<file path="src/rtl/mssd_pkg.sv">
// mssd_pkg: shared state encoding and widths for the frame controller
package mssd_pkg;
    localparam int HDR_W  = 6;
    localparam int CNT_W  = 7;
    localparam int NPORTS = 4;
    typedef enum logic [2:0] {IDLE, SYNC, HEADER, PAYLOAD, DONE} state_t;
endpackage

</file>
<file path="src/rtl/mssd_hdr_shift.sv">
// mssd_hdr_shift: LSB-first header shift register
//   clk, rst (async active-low clear), en (shift enable), d (serial bit), q (captured header)
module mssd_hdr_shift
    import mssd_pkg::*;
(
    input  logic             clk,
    input  logic             rst,
    input  logic             en,
    input  logic             d,
    output logic [HDR_W-1:0] q
);
    always_ff @(posedge clk or negedge rst)
        if (!rst) q <= '0;
        else if (en) q <= {d, q[HDR_W-1:1]};
endmodule

</file>
<file path="src/rtl/mssd_frame_ctrl.sv">
// mssd_frame_ctrl: serial frame receiver steering payload bits to one of four ports
//   clk, rst (async active-low), serIn (serial stream), en (advance enable)
//   hdr (captured header: [1:0] port, [5:2] count), po/pv (per-port data/valid)
//   busy (not idle), done (frame complete)
module mssd_frame_ctrl
    import mssd_pkg::*;
#(
    parameter int MULT_SHIFT = 3
) (
    input  logic              clk,
    input  logic              rst,
    input  logic              serIn,
    input  logic              en,
    output logic [HDR_W-1:0]  hdr,
    output logic [NPORTS-1:0] po,
    output logic [NPORTS-1:0] pv,
    output logic              busy,
    output logic              done
);
    state_t            state, state_nx;
    logic [2:0]        hdr_cnt;
    logic [CNT_W-1:0]  pay_cnt, len;
    logic [3:0]        cnt_nx;
    logic [NPORTS-1:0] sel;
    // count field as it will read after the bit being shifted in this cycle
    assign cnt_nx = {serIn, hdr[HDR_W-1:3]};
    assign len    = CNT_W'(hdr[HDR_W-1:2]) << MULT_SHIFT;
    assign sel    = NPORTS'(1) << hdr[1:0];
    assign busy   = state != IDLE;
    assign done   = state == DONE;
    mssd_hdr_shift u_shift (
        .clk(clk),
        .rst(rst),
        .en (en && state == HEADER),
        .d  (serIn),
        .q  (hdr)
    );
    always_comb begin
        state_nx = state;
        if (en)
            case (state)
                IDLE:    state_nx = serIn ? SYNC : IDLE;
                SYNC:    state_nx = serIn ? SYNC : HEADER;
                HEADER:  state_nx = hdr_cnt >= 3'd5 ? (cnt_nx != 4'd0 ? PAYLOAD : DONE) : HEADER;
                // >= so a corrupted counter still terminates the frame
                PAYLOAD: state_nx = pay_cnt >= len - CNT_W'(1) ? DONE : PAYLOAD;
                default: state_nx = IDLE;
            endcase
    end
    always_ff @(posedge clk or negedge rst)
        if (!rst) begin
            state   <= IDLE;
            hdr_cnt <= '0;
            pay_cnt <= '0;
            pv      <= '0;
            po      <= '0;
        end else begin
            pv <= '0;
            po <= '0;
            if (en) begin
                state   <= state_nx;
                hdr_cnt <= state == HEADER ? hdr_cnt + 3'd1 : 3'd0;
                pay_cnt <= state == PAYLOAD ? pay_cnt + CNT_W'(1) : CNT_W'(0);
                if (state == PAYLOAD) begin
                    pv <= sel;
                    po <= serIn ? sel : '0;
                end
            end
        end
endmodule

</file>
<file path="config.mk">
export PLATFORM = asap7
export DESIGN_NAME = mssd_frame_ctrl
export DESIGN_NICKNAME = d
export VERILOG_FILES = /design/src/rtl/mssd_pkg.sv /design/src/rtl/mssd_hdr_shift.sv /design/src/rtl/mssd_frame_ctrl.sv
export SDC_FILE = /design/constraint.sdc
export NUM_CORES = 1
export LEC_CHECK = 0
export BUFFER_PORTS_ARGS = -buffer_cell BUFx4_ASAP7_75t_R
export CAP_MARGIN = 15
export CORE_ASPECT_RATIO = 0.7
export CORE_MARGIN = 1
export CORE_UTILIZATION = 62
export CORNER = TC
export DETAILED_ROUTE_END_ITERATION = 8
export HOLD_SLACK_MARGIN = 5.0
export MAX_ROUTING_LAYER = M5
export PLACE_DENSITY = 0.95
export SYNTH_ARGS = -nofsm -noshare
export SYNTH_HDL_FRONTEND = slang
export SYNTH_SLANG_ARGS = --single-unit
</file>
<file path="constraint.sdc">
# times in ps, capacitances in fF
create_clock -name clk -period 600 [get_ports clk]
set_clock_uncertainty 15 [all_clocks]
set_input_delay 120 -clock clk [delete_from_list [all_inputs] [get_ports clk]]
set_output_delay 120 -clock clk [all_outputs]
set_load 2 [all_outputs]
</file>
Word-level counts from Yosys, hierarchy flattened
Cells that the tools add are included.

operators by class
  add/subtract/negate cells = 3
  magnitude comparators = 2
  equality and inequality tests = 4
  shift operators = 1
  mux-type cells = 13
  reduce and logical (&&, ||, !) cells = 4

operators with widths
  kind                                                  count
  two-way mux 4 bit                                     5
  two-way mux 3 bit                                     4
  case mux 3 bit (4 select lines)                       1
  adder 7 x 1 -> 7 bit (second input constant)          1
  >= comparator 7 bit                                   1
  two-way mux 7 bit                                     1
  subtractor 7 x 1 -> 7 bit (second input constant)     1
  equality test 3 x 2 -> 1 bit (second input constant)  2
  nonzero test 4 bit                                    1
  left shift 1 x 2 -> 4 bit (first input constant)      1
  adder 3 x 1 -> 3 bit (second input constant)          1
  equality test 3 x 1 -> 1 bit (second input constant)  1
  equality test 3 bit (second input constant)           1
  >= comparator 3 bit (second input constant)           1
  logical NOT 3 bit                                     1
  nonzero test 3 bit                                    1
  two-way mux 2 bit                                     1
  logical AND 1 bit                                     1
  two-way mux 1 bit                                     1

word-level totals
  flip-flop bits (word level) = 27
  output and inout bits = 16
  logic and storage cells = 33

Depth between registers and ports, before layout
Gate-level depths: netlist of run 1.

  depth after elaboration = 4
  gate-level depth with buffers = 7

By module
Synthesis of run 1 repeated with hierarchy kept, for this count alone.

second synthesis, totals
  cells, all modules = 163
  area, all modules = 22.030 sq um

by module, submodules not included
  module           instances  cells each  area an instance (sq um)
  mssd_frame_ctrl  1          137         18.181
  mssd_hdr_shift   1          26          3.849

Least setup slack after synthesis of run 1
Ideal clock, no wire load.

  kind = input to register
  start = input en
  end = register pay_cnt[6]
  library setup time = 18.8 ps
  arrival time = 279.3 ps
  required time = 566.2 ps
  setup slack = 286.9 ps
  cell stages on the path = 6
  path buffers = 1
  cells stage by stage = BUFx2 > INVx2 > OR3x1 > OR3x1 > XNOR2x1 > OA21x2

RTL lines
  what                    line                   source
  start: declaration      mssd_frame_ctrl.sv:13  input logic en,
  end signal: assignment  mssd_frame_ctrl.sv:63  pay_cnt <= state == PAYLOAD ? pay_cnt + CNT_W'(1) : CNT_W'(0);
  end: declaration        mssd_frame_ctrl.sv:22  logic [CNT_W-1:0] pay_cnt, len;

Worst setup path in the final report of run 1
  start = register state[2]
  end = output done

between the ends
  cells in the longest elaborated chain, start to end = 1

ends and longest elaborated chain
  what                      line                   source
  start: declaration        mssd_frame_ctrl.sv:20  state_t state, state_nx;
  start signal: assignment  mssd_frame_ctrl.sv:61  state <= state_nx;
  equality test 3 bit       mssd_frame_ctrl.sv:30  assign done = state == DONE;
  end: declaration          mssd_frame_ctrl.sv:18  output logic done

Every way passes these cells.

==> results of run 1 <==
[cells in the mapped netlist, types with 2 or more instances]
cell type,n
AND3x1,14
INVx1,27
DFFASRHQNx1,27
XNOR2x2,3
BUFx2,3
OR3x1,5
OAI21x1,3
AND2x2,4
NOR2x1,3
AO21x1,20
OA21x2,14
INVx2,2
AO22x1,2
AND4x1,4
OA211x2,3
NAND2x1,8
OA22x2,2
AO221x1,2
[sequential cells by signal, indices dropped and copies added (netlist names)]
register and flops:
u_shift.q 6, pay_cnt 7, po 4, hdr_cnt 3
state 3, pv 4
[final cells by class]
| cell class | instances | share of cell area [%] |
|---|---|---|
| multi-input cells | 92 | 36.6 |
| inverters | 29 | 5.12 |
| well taps | 34 | 3.91 |
| flip-flops and latches | 27 | 40.4 |
| clock buffers | 4 | 1.67 |
| tie cells | 27 | 4.66 |
| repair buffers | 19 | 7.66 |
[power breakdown]
part | internal (mW) | switching, mW | total (mW)
clock | 0.0122 | 0.0154 | 0.0275
combinational | 0.0533 | 0.0481 | 0.101
sequential | 0.0616 | 0.0206 | 0.0822
[logic make-up (layout without fill, tap and decap cells)]
kind of cell	after synthesis	in the layout	synth area share [%]
buffers and inverters	33	52	7.84
xor gates and xnor gates	5	5	3.85
AOI/OAI and AO/OA	47	47	23.0
DFF	27	27	48.3
and+or+nand+nor	40	40	16.9
other	1	27	0.206
[critical path: cells and delay by family, from the launching register on]
family / cells / cell delay, ps
buf+inv: 2 / 47
flops: 1 / 87
simple gates: 1 / 26
[worst max-delay path by stage]
stage                       to  slack, ps  cells after the start
CTS                       done        252                      3
floorplan           pay_cnt[6]        287                      6
finish                    done        254                      3
detailed placement  pay_cnt[6]        266                      6
global placement    pay_cnt[6]        273                      6
global route              done        244                      3
[per-layer routing]
layer	vias to the layer above	global-route usage, %	wire (µm)	part of all wire [%]
M1	572	-	-	-
M2	827	19.3	126	32
M3	141	16.9	207	53
M4	16	2.38	52	13
M5	0	1.25	7	1.8
M6	0	-	0	0
M7	-	-	0	0
[through the flow]
| stage | hold WS [ps] | power (mW) | instance area, µm² | worst slack (ps) | utilization [%] |
|---|---|---|---|---|---|
| 6_report | 47.7 | 0.211 | 25.3 | 254 | 79.8 |
| 5_1_grt | 50.2 | 0.218 | 25.3 | 244 | 79.8 |
| 4_1_cts | 48.3 | 0.210 | 25.3 | 252 | 79.8 |
| 3_5_place_dp | 51.0 | 0.184 | 24.9 | 266 | 78.5 |
| 3_3_place_gp | 48.0 | 0.180 | 24.9 | 273 | 78.5 |
| 2_1_floorplan | 45.2 | 0.163 | 22.3 | 287 | - |
==> results.cfg, run 1 <==
[cells_and_area]
multi_input_area_um2 = 9.26
final_cell_mix = INVx1 (27), DFFASRHQNx1 (27), TIEHIx1 (27)
seq_area_um2 = 10.2
nFillCells = 137
areaGrowthSynthToFinish_pct = 19.5
fin_nets = 203
drive_gt1_share_pct = 27.3
final_cells = 232
insertedDiodeCount = 0

[critical_path]
crit_chain = INVx1 -> AND3x1 -> BUFx4
cp_max_fo = 7
end_kind = primary output
crit_type = flip-flop to primary output
r2r.worst_path.cells = 6
cp.required_ps = 465
r2r_slack_ps = 282
regToRegEndpoint = state[2]
max_stage_delay_ps = 87
crit_arrival_ps = 211
cp-start-kind = flip-flop
slowest_stage = DFFASRHQNx1
startpoint = state[2]
timing.rr.start = state[1]

[timing]
maxSlewHeadroom_pct = 75.0
setup_tns_ps = 0
finalCritPeriodShare_pct = 57.7
final-hold-violation-count = 0
layout_min_cycle_time_ps = 346
fmax_mhz = 2890
worst_pin_slew_ps = 80.1
grt_setup_unrepaired = no
setup_viol = 0
maxSlewViolCount = 0

[clock_tree]
cts_setup_buffers = 0
root_buffer = BUFx2
cts_tree = done
htree_levels = 1
cts_inserted_buffers = 3
clkLatencyLatePin_ps = 51
cts_hold_buf = 0
ctsResizeCount = 0
cts_buffer_depth = 2
path_clk_slew_ps = 43
clock-sinks = 27

[floorplanning]
die_y_um = 6.89
ios = 20
core_area_um2 = 31.7
floorplan.initialDensity_pct = 66.8
dieArea_um2 = 62.0
fp.dieW_um = 8.99
rows = 17

[synthesis]
ys_seq_area_share_pct = 48.3
synth_ff_type = DFFASRHQNx1
synth_cells = 153
synth_cell_type_count = 25
yosys_warnings = 1
synth_seq_cells = 27
synth_top_area_cell = DFFASRHQNx1
netlist.area_leader.share_pct = 48.3
synth-async-reset-ratio_pct = 100
synth_area_leaders = DFFASRHQNx1 (48%), AO21x1 (8.3%), OA21x2 (6.7%), AND3x1 (5.8%), INVx1 (5.6%)
synthesis.area_um2 = 21.2
synth.avg_cell_area_um2 = 0.139

[placement]
place_congestion = 0.551
dp_hpwl_um = 301
dp_cells = 228
io_buffers = 19

[detailed_routing]
drt-pass1-iter-count = 2
vias = 1556
first_iter_violations = 42
routed_via_density = 6.71
wl_per_cell_um = 1.69
postRouteAntennaNets = 0
drcViolationCount = 0
drt-total-wl_um = 393

[global_route]
grt_start_max_net_pins = 28
grt_pass1_wl_um = 650
grt-ovfl-total = 0
grt_pass1_vias = 1416
grt_usage_pct = 10.7

[job]
drv_cap = 0

[min_path]
holdCritStartpoint = pay_cnt[2]
hold_class = flip-flop to flip-flop
hold_depth = 1
holdPathEnd = pay_cnt[2]

[pwr]
p_leak_nw = 18.1
peakVddDrop_mv = 1.98
powerDensity_nw_per_um2 = 8330

[run_status]
outcome = finished clean
Power figures use the tool's default switching activity.
==> inputs of run 2 (changes only) <==
--- a/config.mk
+++ b/config.mk
@@ -9,12 +9,12 @@
 export CAP_MARGIN = 15
 export CORE_ASPECT_RATIO = 0.7
 export CORE_MARGIN = 1
-export CORE_UTILIZATION = 62
+export CORE_UTILIZATION = 52
 export CORNER = TC
 export DETAILED_ROUTE_END_ITERATION = 8
 export HOLD_SLACK_MARGIN = 5.0
 export MAX_ROUTING_LAYER = M5
-export PLACE_DENSITY = 0.95
+export PLACE_DENSITY = 0.87
 export SYNTH_ARGS = -nofsm -noshare
 export SYNTH_HDL_FRONTEND = slang
 export SYNTH_SLANG_ARGS = --single-unit
==> constraint.sdc (replaced) <==
# times in ps, capacitances in fF
create_clock -name clk -period 313 [get_ports clk]
set_clock_uncertainty 15 [all_clocks]
set_input_delay 62.6 -clock clk [delete_from_list [all_inputs] [get_ports clk]]
set_output_delay 62.6 -clock clk [all_outputs]
set_load 2 [all_outputs]
==> run 2 against run 1 <==
Clock power up 97%. Combinational power up 100%. First-iteration DRC count down 48%. Largest cell class unchanged.
==> results.cfg, run 2 (same netlist as run 1, synthesis figures left out) <==
[run_status]
outcome = finished clean

[cells_and_area]
drive_gt1_share_pct = 29.1
design_area_um2 = 25.9
insertedDiodeCount = 0
multi_input_area_um2 = 9.26
nFillCells = 209
largest_register_ffs = 7
top_register = pay_cnt
areaGrowthSynthToFinish_pct = 22.0
fin_nets = 208
reg_top3 = pay_cnt (7), u_shift.q (6)
final_cell_mix = INVx1 (27), DFFASRHQNx1 (27), TIEHIx1 (27)
fin_util_pct = 66.7
seq_area_um2 = 10.2

[detailed_routing]
drt-total-wl_um = 376
wl_per_cell_um = 1.56
vias = 1542
postRouteAntennaNets = 0
routed_via_density = 6.40
drt-pass1-iter-count = 2
dr_wl_m3_um = 184
drcViolationCount = 0
first_iter_violations = 22
routedLengthm2_um = 139
wl_m4_um = 39

[clock_tree]
clock-sinks = 27
cts_buffer_depth = 2
cts_setup_buffers = 0
cts_inserted_buffers = 3
root_buffer = BUFx2
clkLatencyLatePin_ps = 52
path_clk_slew_ps = 47
htree_levels = 1
cts_tree = done

[critical_path]
timing.rr.start = u_shift.q[4]
end_kind = primary output
r2r.worst_path.cells = 6
cp-start-kind = flip-flop
regToRegEndpoint = state[1]
cp_max_fo = 7
crit_type = flip-flop to primary output
cp.required_ps = 235
crit_arrival_ps = 214
startpoint = state[2]
r2r_slack_ps = 27
worstSetupEndpoint = done

[min_path]
hold_class = input port to asynchronous set/reset pin

[floorplanning]
ios = 20
fp.dieW_um = 9.63
floorplan.initialDensity_pct = 54.7
dieArea_um2 = 70.7
rows = 19
die_y_um = 7.34
core_area_um2 = 38.8

[timing]
worst_pin_slew_ps = 73.2
maxSlewHeadroom_pct = 77.1
finalCritPeriodShare_pct = 93.3
fmax_mhz = 3420
final-hold-violation-count = 0
maxSlewViolCount = 0
grt_setup_unrepaired = no
layout_min_cycle_time_ps = 292
setup_viol = 0
setup_tns_ps = 0

[global_route]
grt_start_max_net_pins = 28
grt_pass1_wl_um = 627
grt-ovfl-total = 0
grt_pass1_vias = 1398
grt_usage_pct = 9.27

[placement]
dp_hpwl_um = 289
io_buffers = 19
place_area_um2 = 25.4
place_congestion = 0.548

[pwr]
powerDensity_nw_per_um2 = 15900
power.total_mw = 0.412
p_leak_nw = 18.6
peakVddDrop_mv = 5.12

[job]
drv_cap = 0
## run 2: cell count changes in the layout (fill, tap and decap cells not counted), sizes merged
cell	delta
BUF	+5
## run 2: worst min path at each step
stage                from          to  slack [ps]  cells after the start
2_1_floorplan         rst  hdr_cnt[0]          26                      0
3_3_place_gp   pay_cnt[2]  pay_cnt[2]          47                      1
3_5_place_dp   pay_cnt[2]  pay_cnt[2]          49                      1
4_1_cts               rst  pay_cnt[5]          13                      2
5_1_grt               rst  pay_cnt[5]          12                      2
6_report              rst  pay_cnt[5]          12                      2
## run 2: cell type report
cell class                 instances  area share (%)
tap                               38            4.28
timing repair buffer              24            9.13
inverter                          29            5.02
multi-input combinational         92            35.8
tie                               27            4.57
clock buffer                       4            1.63
sequential                        27            39.6
## run 2: routing by layer
layer	vias up	GRT usage, %	share of wire [%]
M1	583	-	-
M2	848	16.1	37
M3	95	14.3	49
M4	16	2.80	10
M5	0	1.48	2.9
M6	0	-	0
M7	-	-	0
## run 2: worst max-delay path: stages, from the launching register on
cell         delay (ps)
DFFASRHQNx1          90
INVx1                22
AND3x1               26
BUFx4                25
## run 2: power breakdown
group	internal (mW)	switching [mW]
combinational	0.108	0.0947
sequential	0.118	0.0363
clock	0.0234	0.0307
## run 2: repair_timing
item / CTS / global route
hold endpoints to repair: 27 / 0
gates resized for setup: 0 / 0
hold buffers: 1 / 0
## run 2: metrics by stage
step	hold slack [ps]	worst slack, ps	instances
4_1_cts	12.8	20.8	241
2_1_floorplan	26.4	37.6	179
3_3_place_gp	47.2	39.2	236
3_5_place_dp	49.1	34.2	236
6_report	11.8	21.0	241
5_1_grt	12.5	12.2	241
==> inputs of run 3 (changes only) <==
--- a/config.mk
+++ b/config.mk
@@ -5,13 +5,13 @@
 export SDC_FILE = /design/constraint.sdc
 export NUM_CORES = 1
 export LEC_CHECK = 0
-export BUFFER_PORTS_ARGS = -buffer_cell BUFx4_ASAP7_75t_R
 export CAP_MARGIN = 15
 export CORE_ASPECT_RATIO = 0.7
 export CORE_MARGIN = 1
-export CORE_UTILIZATION = 52
+export CORE_UTILIZATION = 56
 export CORNER = TC
 export DETAILED_ROUTE_END_ITERATION = 8
+export DONT_BUFFER_PORTS = 1
 export HOLD_SLACK_MARGIN = 5.0
 export MAX_ROUTING_LAYER = M5
 export PLACE_DENSITY = 0.87
==> run 3 against run 2 <==
First-iteration DRC count shrank 68%. Via count shrank 1.6%. Largest cell class unchanged. Cell area shrank 7.3%. Flip-flop and latch count is the same. Critical endpoint is now state[1].
==> results.cfg, run 3 (same netlist as run 1, synthesis figures left out) <==
[timing]
layout_min_cycle_time_ps = 283
setup_tns_ps = 0
fmax_mhz = 3530
finalCritPeriodShare_pct = 90.5
maxSlewHeadroom_pct = 63.4
final-hold-violation-count = 0
grt_setup_unrepaired = no
maxSlewViolCount = 0
setup_viol = 0
worst_pin_slew_ps = 117

[global_route]
grt_usage_pct = 9.60
grt-ovfl-total = 0
grt_start_max_net_pins = 28
grt_pass1_vias = 1352
grt_pass1_wl_um = 631

[critical_path]
cp_max_fo = 5
cp-start-kind = flip-flop
end_kind = flip-flop
crit_type = flip-flop to flip-flop
crit_arrival_ps = 320
cp.required_ps = 350

[pwr]
powerDensity_nw_per_um2 = 15900
peakVddDrop_mv = 5.54
p_leak_nw = 15.4
power.total_mw = 0.382

[clock_tree]
clkLatencyLatePin_ps = 52
cts_hold_buf = 4
path_clk_slew_ps = 46
clock-sinks = 27
cts_inserted_buffers = 3
ctsResizeCount = 0
htree_levels = 1
root_buffer = BUFx2
cts_setup_buffers = 0
cts_tree = done
cts_buffer_depth = 2

[min_path]
hold_class = input port to asynchronous set/reset pin

[detailed_routing]
drt-total-wl_um = 395
first_iter_violations = 7
postRouteAntennaNets = 0
wl_per_cell_um = 1.78
vias = 1517
routed_via_density = 6.83
drcViolationCount = 0
drt-pass1-iter-count = 3

[cells_and_area]
insertedDiodeCount = 0
reg_top3 = pay_cnt (7), u_shift.q (6)
drive_gt1_share_pct = 22.6
top_register = pay_cnt
areaGrowthSynthToFinish_pct = 13.1
largest_register_ffs = 7
design_area_um2 = 24.0
final_cell_mix = INVx1 (27), DFFASRHQNx1 (27), TIEHIx1 (27)
fin_nets = 191
nFillCells = 187

[placement]
place_area_um2 = 23.2
place_congestion = 0.544
io_buffers = 0
dp_hpwl_um = 280

[run_status]
outcome = finished clean

[floorplanning]
rows = 18
floorplan.initialDensity_pct = 59.8
core_area_um2 = 35.4
ios = 20
die_y_um = 7.15
dieArea_um2 = 66.8
fp.dieW_um = 9.35

[job]
drv_cap = 0
-- run 3: layout make-up --
type | instances | area, µm² | area share [%]
flip-flops and latches | 27 | 10.2 | 42.7
multi-input cells | 92 | 9.26 | 38.6
inverters | 29 | 1.30 | 5.41
tie cells | 27 | 1.18 | 4.92
well taps | 36 | 1.05 | 4.38
repair buffers | 7 | 0.539 | 2.25
clock buffers | 4 | 0.423 | 1.76
-- run 3: metrics by stage --
stage          setup WS, ps  std cells  hold slack, ps  util [%]
2_1_floorplan          37.6        179            26.4         -
3_3_place_gp           39.1        213            27.0      65.5
3_5_place_dp           33.8        213            26.8      65.5
4_1_cts                30.3        221            5.08      67.5
5_1_grt                24.3        222            4.95      67.7
6_report               29.7        222            5.95      67.7
-- run 3: critical path, stage by stage, from the launching register on --
cell and delay (ps):
DFFASRHQNx1 85, XOR2x2 45, XNOR2x2 34, AO221x1 30, OA22x2 28, AND2x2 21
OA22x2 25
-- run 3: layer usage --
layer / track usage [%] / share of wire (%) / wire, µm / up-vias
M7: - / 0 / 0 / -
M6: - / 0 / 0 / 0
M5: 0.865 / 2.3 / 9 / 0
M4: 3.06 / 14 / 54 / 11
M3: 15.1 / 50 / 196 / 135
M2: 16.7 / 34 / 135 / 823
M1: - / - / - / 548
-- run 3: final timing paths --
kind | slack, ps | cells after the start | from | end
setup / recovery | 30 | 6 | u_shift.q[4] | state[1]
hold / removal | 6 | 1 | rst | pay_cnt[4]
setup reg to reg | 30 | 6 | u_shift.q[4] | state[1]
hold reg to reg | 47 | 1 | pay_cnt[2] | pay_cnt[2]
max in group asynchronous | 248 | 1 | rst | state[2]
min in group clk | 7 | 2 | en | state[0]
-- run 3: power by group --
part	internal, mW	switching (mW)	leakage, nW	total [mW]
logic	0.0834	0.0905	10.6	0.174
registers	0.118	0.0363	4.26	0.154
clock network	0.0234	0.0302	0.512	0.0536
total	0.225	0.157	15.4	0.382
